`config.mk`:
```
export PLATFORM = asap7
export DESIGN_NAME = pe_phase_sequencer
export DESIGN_NICKNAME = d
export VERILOG_FILES = /design/src/rtl/pe_phase_sequencer.sv
export SDC_FILE = /design/constraint.sdc
export NUM_CORES = 1
export LEC_CHECK = 0
export BUFFER_PORTS_ARGS = -buffer_cell BUFx2_ASAP7_75t_R
export CAP_MARGIN = 20
export CORE_ASPECT_RATIO = 0.6
export CORE_UTILIZATION = 40
export CORNER = BC
export CTS_BUF_LIST = BUFx16f_ASAP7_75t_R
export DETAILED_ROUTE_END_ITERATION = 10
export MAX_ROUTING_LAYER = M5
export PLACE_DENSITY = 0.71
export RECOVER_POWER = 25
export SKIP_LAST_GASP = 1
export SYNTH_ARGS = -nofsm -noshare
export SYNTH_HDL_FRONTEND = slang
export SYNTH_SLANG_ARGS = --single-unit
```
`constraint.sdc`:
```
# times in ps, capacitances in fF
create_clock -name clk -period 360 [get_ports clk]
set_input_delay 54 -clock clk [delete_from_list [all_inputs] [get_ports clk]]
set_output_delay 54 -clock clk [all_outputs]
set_load 5 [all_outputs]
```
`src/rtl/pe_phase_sequencer.sv`:
```
// rtl/pe_phase_sequencer.sv - tile phase sequencer for the PE array; optional stall counter under PE_SEQ_PERF_CNT_EN
module pe_phase_sequencer #(
   parameter int NUM_COL  = 32,
   parameter int CNT_W    = 16,
   parameter int PSUM_LAT = 2
) (
   input  logic               clk,
   input  logic               rst_n,
   input  logic               start_i,
   input  logic               abort_i,
   input  logic [1:0]         layer_type_i,
   input  logic               ipsum_bypass_i,
   input  logic [NUM_COL-1:0] col_mask_i,
   input  logic [CNT_W-1:0]   preheat_len_i,
   input  logic [CNT_W-1:0]   tile_len_i,
   input  logic [NUM_COL-1:0] ifmap_fifo_empty_matrix_i,
   input  logic [NUM_COL-1:0] ipsum_fifo_empty_matrix_i,
   input  logic [NUM_COL-1:0] opsum_fifo_afull_matrix_i,
   output logic [NUM_COL-1:0] ifmap_fifo_pop_matrix_o,
   output logic [NUM_COL-1:0] ipsum_fifo_pop_matrix_o,
   output logic [NUM_COL-1:0] opsum_fifo_push_matrix_o,
   output logic               preheat_state_o,
   output logic               normal_loop_state_o,
   output logic               pe_array_move_o,
   output logic               busy_o,
   output logic               done_o,
   output logic               err_o,
   output logic [31:0]        stall_cnt_o
);

   typedef enum logic [2:0] {
      S_IDLE,
      S_PREHEAT,
      S_NORMAL,
      S_DRAIN,
      S_DONE
   } state_t;

   state_t              r_state;
   logic [NUM_COL-1:0]  r_mask;
   logic [CNT_W-1:0]    r_pre_len;
   logic [CNT_W-1:0]    r_tile_len;
   logic [CNT_W-1:0]    r_pcnt;
   logic [CNT_W-1:0]    r_mcnt;
   logic                r_bypass;
   logic [PSUM_LAT-1:0] r_pipe;

   logic                w_ifmap_ready;
   logic                w_ipsum_ready;
   logic                w_opsum_ready;
   logic                w_pre_pop;
   logic                w_move;
   logic                w_push;
   logic                w_pre_last;
   logic                w_mv_last;
   logic                w_start_ok;
   logic                w_start_bad;
   logic [PSUM_LAT-1:0] w_pipe_shift;

   // Column readiness: only latched-mask columns can hold the array back
   assign w_ifmap_ready = ~|(ifmap_fifo_empty_matrix_i & r_mask);
   assign w_ipsum_ready = r_bypass | ~|(ipsum_fifo_empty_matrix_i & r_mask);
   assign w_opsum_ready = ~|(opsum_fifo_afull_matrix_i & r_mask);

   assign w_pre_pop = (r_state == S_PREHEAT) && (r_pre_len != '0) && w_ifmap_ready && !abort_i;
   assign w_move    = (r_state == S_NORMAL) && (r_tile_len != '0) && w_ifmap_ready
                      && w_ipsum_ready && w_opsum_ready && !abort_i;
   assign w_push    = r_pipe[PSUM_LAT-1] && !abort_i;

   assign w_pre_last   = (r_pcnt == r_pre_len - CNT_W'(1));
   assign w_mv_last    = (r_mcnt == r_tile_len - CNT_W'(1));
   assign w_pipe_shift = r_pipe << 1;

   assign w_start_ok  = (r_state == S_IDLE) && start_i && !abort_i && (layer_type_i != 2'd3);
   assign w_start_bad = (r_state == S_IDLE) && start_i && !abort_i && (layer_type_i == 2'd3);

   assign ifmap_fifo_pop_matrix_o  = (w_pre_pop || w_move) ? r_mask : '0;
   assign ipsum_fifo_pop_matrix_o  = (w_move && !r_bypass) ? r_mask : '0;
   assign opsum_fifo_push_matrix_o = w_push ? r_mask : '0;
   assign preheat_state_o          = (r_state == S_PREHEAT);
   assign normal_loop_state_o      = (r_state == S_NORMAL);
   assign pe_array_move_o          = w_move;
   assign busy_o                   = (r_state != S_IDLE);
   assign done_o                   = (r_state == S_DONE) && !abort_i;
   assign err_o                    = w_start_bad;

   // Phase FSM, tile counters and move-to-push delay pipe
   always_ff @(posedge clk or negedge rst_n) begin
      if (!rst_n) begin
         r_state    <= S_IDLE;
         r_mask     <= '0;
         r_pre_len  <= '0;
         r_tile_len <= '0;
         r_pcnt     <= '0;
         r_mcnt     <= '0;
         r_bypass   <= 1'b0;
         r_pipe     <= '0;
      end else if (abort_i) begin
         r_state <= S_IDLE;
         r_pcnt  <= '0;
         r_mcnt  <= '0;
         r_pipe  <= '0;
      end else begin
         if (r_state != S_IDLE) begin
            r_pipe <= w_pipe_shift | PSUM_LAT'(w_move);
         end
         case (r_state)
            S_IDLE: begin
               if (w_start_ok) begin
                  r_mask     <= col_mask_i;
                  r_pre_len  <= preheat_len_i;
                  r_tile_len <= tile_len_i;
                  r_bypass   <= ipsum_bypass_i;
                  r_pcnt     <= '0;
                  r_mcnt     <= '0;
                  r_state    <= S_PREHEAT;
               end
            end
            S_PREHEAT: begin
               if (r_pre_len == '0) begin
                  r_state <= S_NORMAL;
               end else if (w_pre_pop) begin
                  r_pcnt <= r_pcnt + CNT_W'(1);
                  if (w_pre_last) r_state <= S_NORMAL;
               end
            end
            S_NORMAL: begin
               if (r_tile_len == '0) begin
                  r_state <= S_DRAIN;
               end else if (w_move) begin
                  r_mcnt <= r_mcnt + CNT_W'(1);
                  if (w_mv_last) r_state <= S_DRAIN;
               end
            end
            S_DRAIN: begin
               // Leave once the pipe empties after this cycle's shift, so
               // DONE lands right after the final push.
               if (w_pipe_shift == '0) r_state <= S_DONE;
            end
            S_DONE: begin
               r_state <= S_IDLE;
            end
            default: begin
               r_state <= S_IDLE;
            end
         endcase
      end
   end

`ifdef PE_SEQ_PERF_CNT_EN
   logic [31:0] r_stall_cnt;

   // Count NORMAL cycles in which the array could not move; saturating
   always_ff @(posedge clk or negedge rst_n) begin
      if (!rst_n) begin
         r_stall_cnt <= '0;
      end else if (w_start_ok) begin
         r_stall_cnt <= '0;
      end else if ((r_state == S_NORMAL) && !w_move && (r_stall_cnt != '1)) begin
         r_stall_cnt <= r_stall_cnt + 32'd1;
      end
   end

   assign stall_cnt_o = r_stall_cnt;
`else
   assign stall_cnt_o = 32'd0;
`endif

endmodule

```
==> impl_results.md <==
* Status: complete, but fails checks
* Failing checks: setup timing
* N_diodes at 0
* Top FF cell, synth: DFFASRHQNx1
* VDD IR max at 8.15 mV
* Starting DRT DRC Count at 245
* Final worst setup slack at -2.72 ps
* Synth area leaders: DFFASRHQNx1 35%, NOR2x1 9.2%, AO21x1 6.4%
* GRT M2 Usage at 0.288
* Top post-synthesis cells by count: 115 x NOR2x1, 102 x DFFASRHQNx1, 80 x AO21x1
* Clock-pin slew on the worst setup and hold paths at 10 ps
* Total power at 2.51 mW
* RSZ-0062 raised after global routing: true
* Setup_tns at -14.9 ps
* Crit path launch type: flip-flop
* Antenna-violating nets left at 0
* Min Hold Slack at 22.8 ps
* M3 usage at 0.173
* CTS H-tree lvls at 3
* Worst Hold Class: in -> async
* Most common cell in the synthesized netlist: NOR2x1
* Synth Register Bits at 102
* Cell total after placement at 1294
* FMAX at 2760 MHz
* Die W at 23.3 um
* Tot GR Track Use at 0.147
* Cell Rows at 47
* Detailed Place HPWL at 2.66 mm
* Worst setup path class: reg -> out
* Nets at 1385
* Share of layout cells above drive strength 1 at 0.413
* Mapped Cells at 818
* Busiest grt layer: M2
* Io pins at 301
* Pwr dens at 17500 mW/mm^2
* Clock latency on the worst-skew pair at 41 ps
* Synth unique cells at 42
* Die area at 345 sq um
* Vias in the first global route at 8361
* Port buffer count at 268
* Final WL at 3.31 mm
* Synth area leader: DFFASRHQNx1
* Worst Path Required at 306 ps
* Via density per instance at 7.34
* CTS Root Cell: BUFx16f
* Largest net degree at the start of global routing at 132
* Crit path max fanout at 35
* LEAKAGE at 79.2 nW
* P&R area growth vs syn at 31.3%
* GPL Wtd Cong at 0.778
* Avg WL per Cell at 2.51 um
* Post-synthesis sequential area ratio at 0.354
* First-pass iteration count of the detailed router at 5
* Clock Sinks at 102
* Slew HR at 0.367
* Asr flop ratio synth at 1.00
* Period utilization at 1.01
* Core area at 270 sq um
* Max Cap Viol at 0
* Final Hold Fails at 0
* GRT M4 Usage at 0.0582
* Initial Util at 0.404
* Post-synth top area share at 0.354
* Die H at 14.8 um
* Bufs on Longest Clock Path at 2
* Global-route wire length before repair at 4.77 mm
* Avg Cell Area, Syn at 0.134 sq um
* Yosys Warn Count at 1
* CTS Buf Count at 9
* Crit. End Element: output port
* Tmin final at 363 ps
* Worst slew pin tran at 203 ps
* Max-slew violations at 0
* CTS Hold Buffers Added at 0
* Cell area after synthesis at 109 sq um
* Final setup violation count at 13
* Final setup skew at 5.52 ps
* Post-Layout Cell Count at 1317
* GRT overflow at 0
* Vias post-DR at 9665
* CTS tree: done
* Residual DRC at 0
* CP arrival at 309 ps
kinds of logic after synthesis:
family	after synthesis	share of synthesized area
AO/OA/AOI/OAI	171	0.173
XOR/XNOR	52	0.0764
adder cells (fa/ha/maj)	1	0.00120
buffers and inverters	149	0.0907
flip-flops	102	0.354
other	2	0.000801
AND/OR/NAND/NOR	341	0.304
timing repair:
item,in CTS,in global routing
setup buffers,6,1
pin swaps,21,9
gates resized for setup,88,52
setup endpoints to repair,62,63
path summary, 6_finish.rpt:
| path | depth (start not counted) | from | slack, ps | end |
|---|---|---|---|---|
| max | 11 | r_mask[10] | -3 | ipsum_fifo_pop_matrix_o[7] |
| min | 1 | rst_n | 23 | r_tile_len[6] |
| max reg2reg | 11 | r_mask[19] | 46 | r_pcnt[15] |
| min reg2reg | 1 | r_pipe[1] | 38 | r_pipe[1] |
| max in group asynchronous | 2 | rst_n | 219 | r_pre_len[9] |
| min in group clk | 2 | tile_len_i[12] | 25 | r_tile_len[12] |
worst max-delay path: stages, from the launching register on:
cell,delay (ps)
DFFASRHQNx1,45
INVx2,13
AO22x1,24
AO221x1,28
OR4x1,29
NOR2x1,13
NAND3x1,12
OR2x6,22
INVx5,6
BUFx10,20
AND3x1,22
BUFx3,17
cell usage in the layout, fill, tap and decap left out, drive strengths merged, types with 2 or more instances in the layout:
cell,Yosys,layout
OR4,18,18
AND2,27,27
AND3,68,68
AOI21,7,7
OA211,6,6
AO32,2,2
AO221,20,20
NOR2,146,146
AO21,80,80
XNOR2,35,35
AO22,31,31
XOR2,17,17
AND4,17,17
TIELO,1,32
INV,69,76
OA21,5,5
NAND2,15,15
OR2,8,8
OR5,4,4
OAI21,14,14
BUF,80,346
AND5,8,8
TIEHI,1,102
NOR3,2,2
DFFASRHQN,102,102
OR3,27,27
AOI211,3,3
layout make-up:
cell class                 instances  area (sq um)
inverter                          69          3.24
timing repair buffer             337          28.5
fill                            1473           127
tap                               94          2.74
multi-input combinational        565          60.9
tie                              134          5.86
clock buffer                       9          2.89
clock inverter                     7         0.496
sequential                       102          38.7
registers in the layout, summed over array words and instances, names as in the netlist:
| register | count |
|---|---|
| r_pipe | 2 |
| r_mask | 32 |
| r_pcnt | 16 |
| r_state | 3 |
| r_bypass | 1 |
| r_pre_len | 16 |
| r_mcnt | 16 |
| r_tile_len | 16 |
stage by stage:
step,util,setup slack [ps],area (sq um)
floorplan,-,21.0,115
global placement,0.505,21.7,136
detailed placement,0.505,18.7,136
CTS,0.527,-2.55,142
global route,0.531,-10.4,143
finish,0.531,-2.72,143
routing by layer:
layer,routed length (um),share of wire,vias up
M1,-,-,3435
M2,1260,0.38,5094
M3,1230,0.37,879
M4,531,0.16,257
M5,289,0.087,0
M6,0,0,0
M7,0,0,-
power by group:
part | internal [mW] | switching (mW) | total [mW]
logic | 0.676 | 0.730 | 1.41
registers | 0.563 | 0.133 | 0.696
clock network | 0.235 | 0.177 | 0.412
Power figures use the tool's default switching activity.
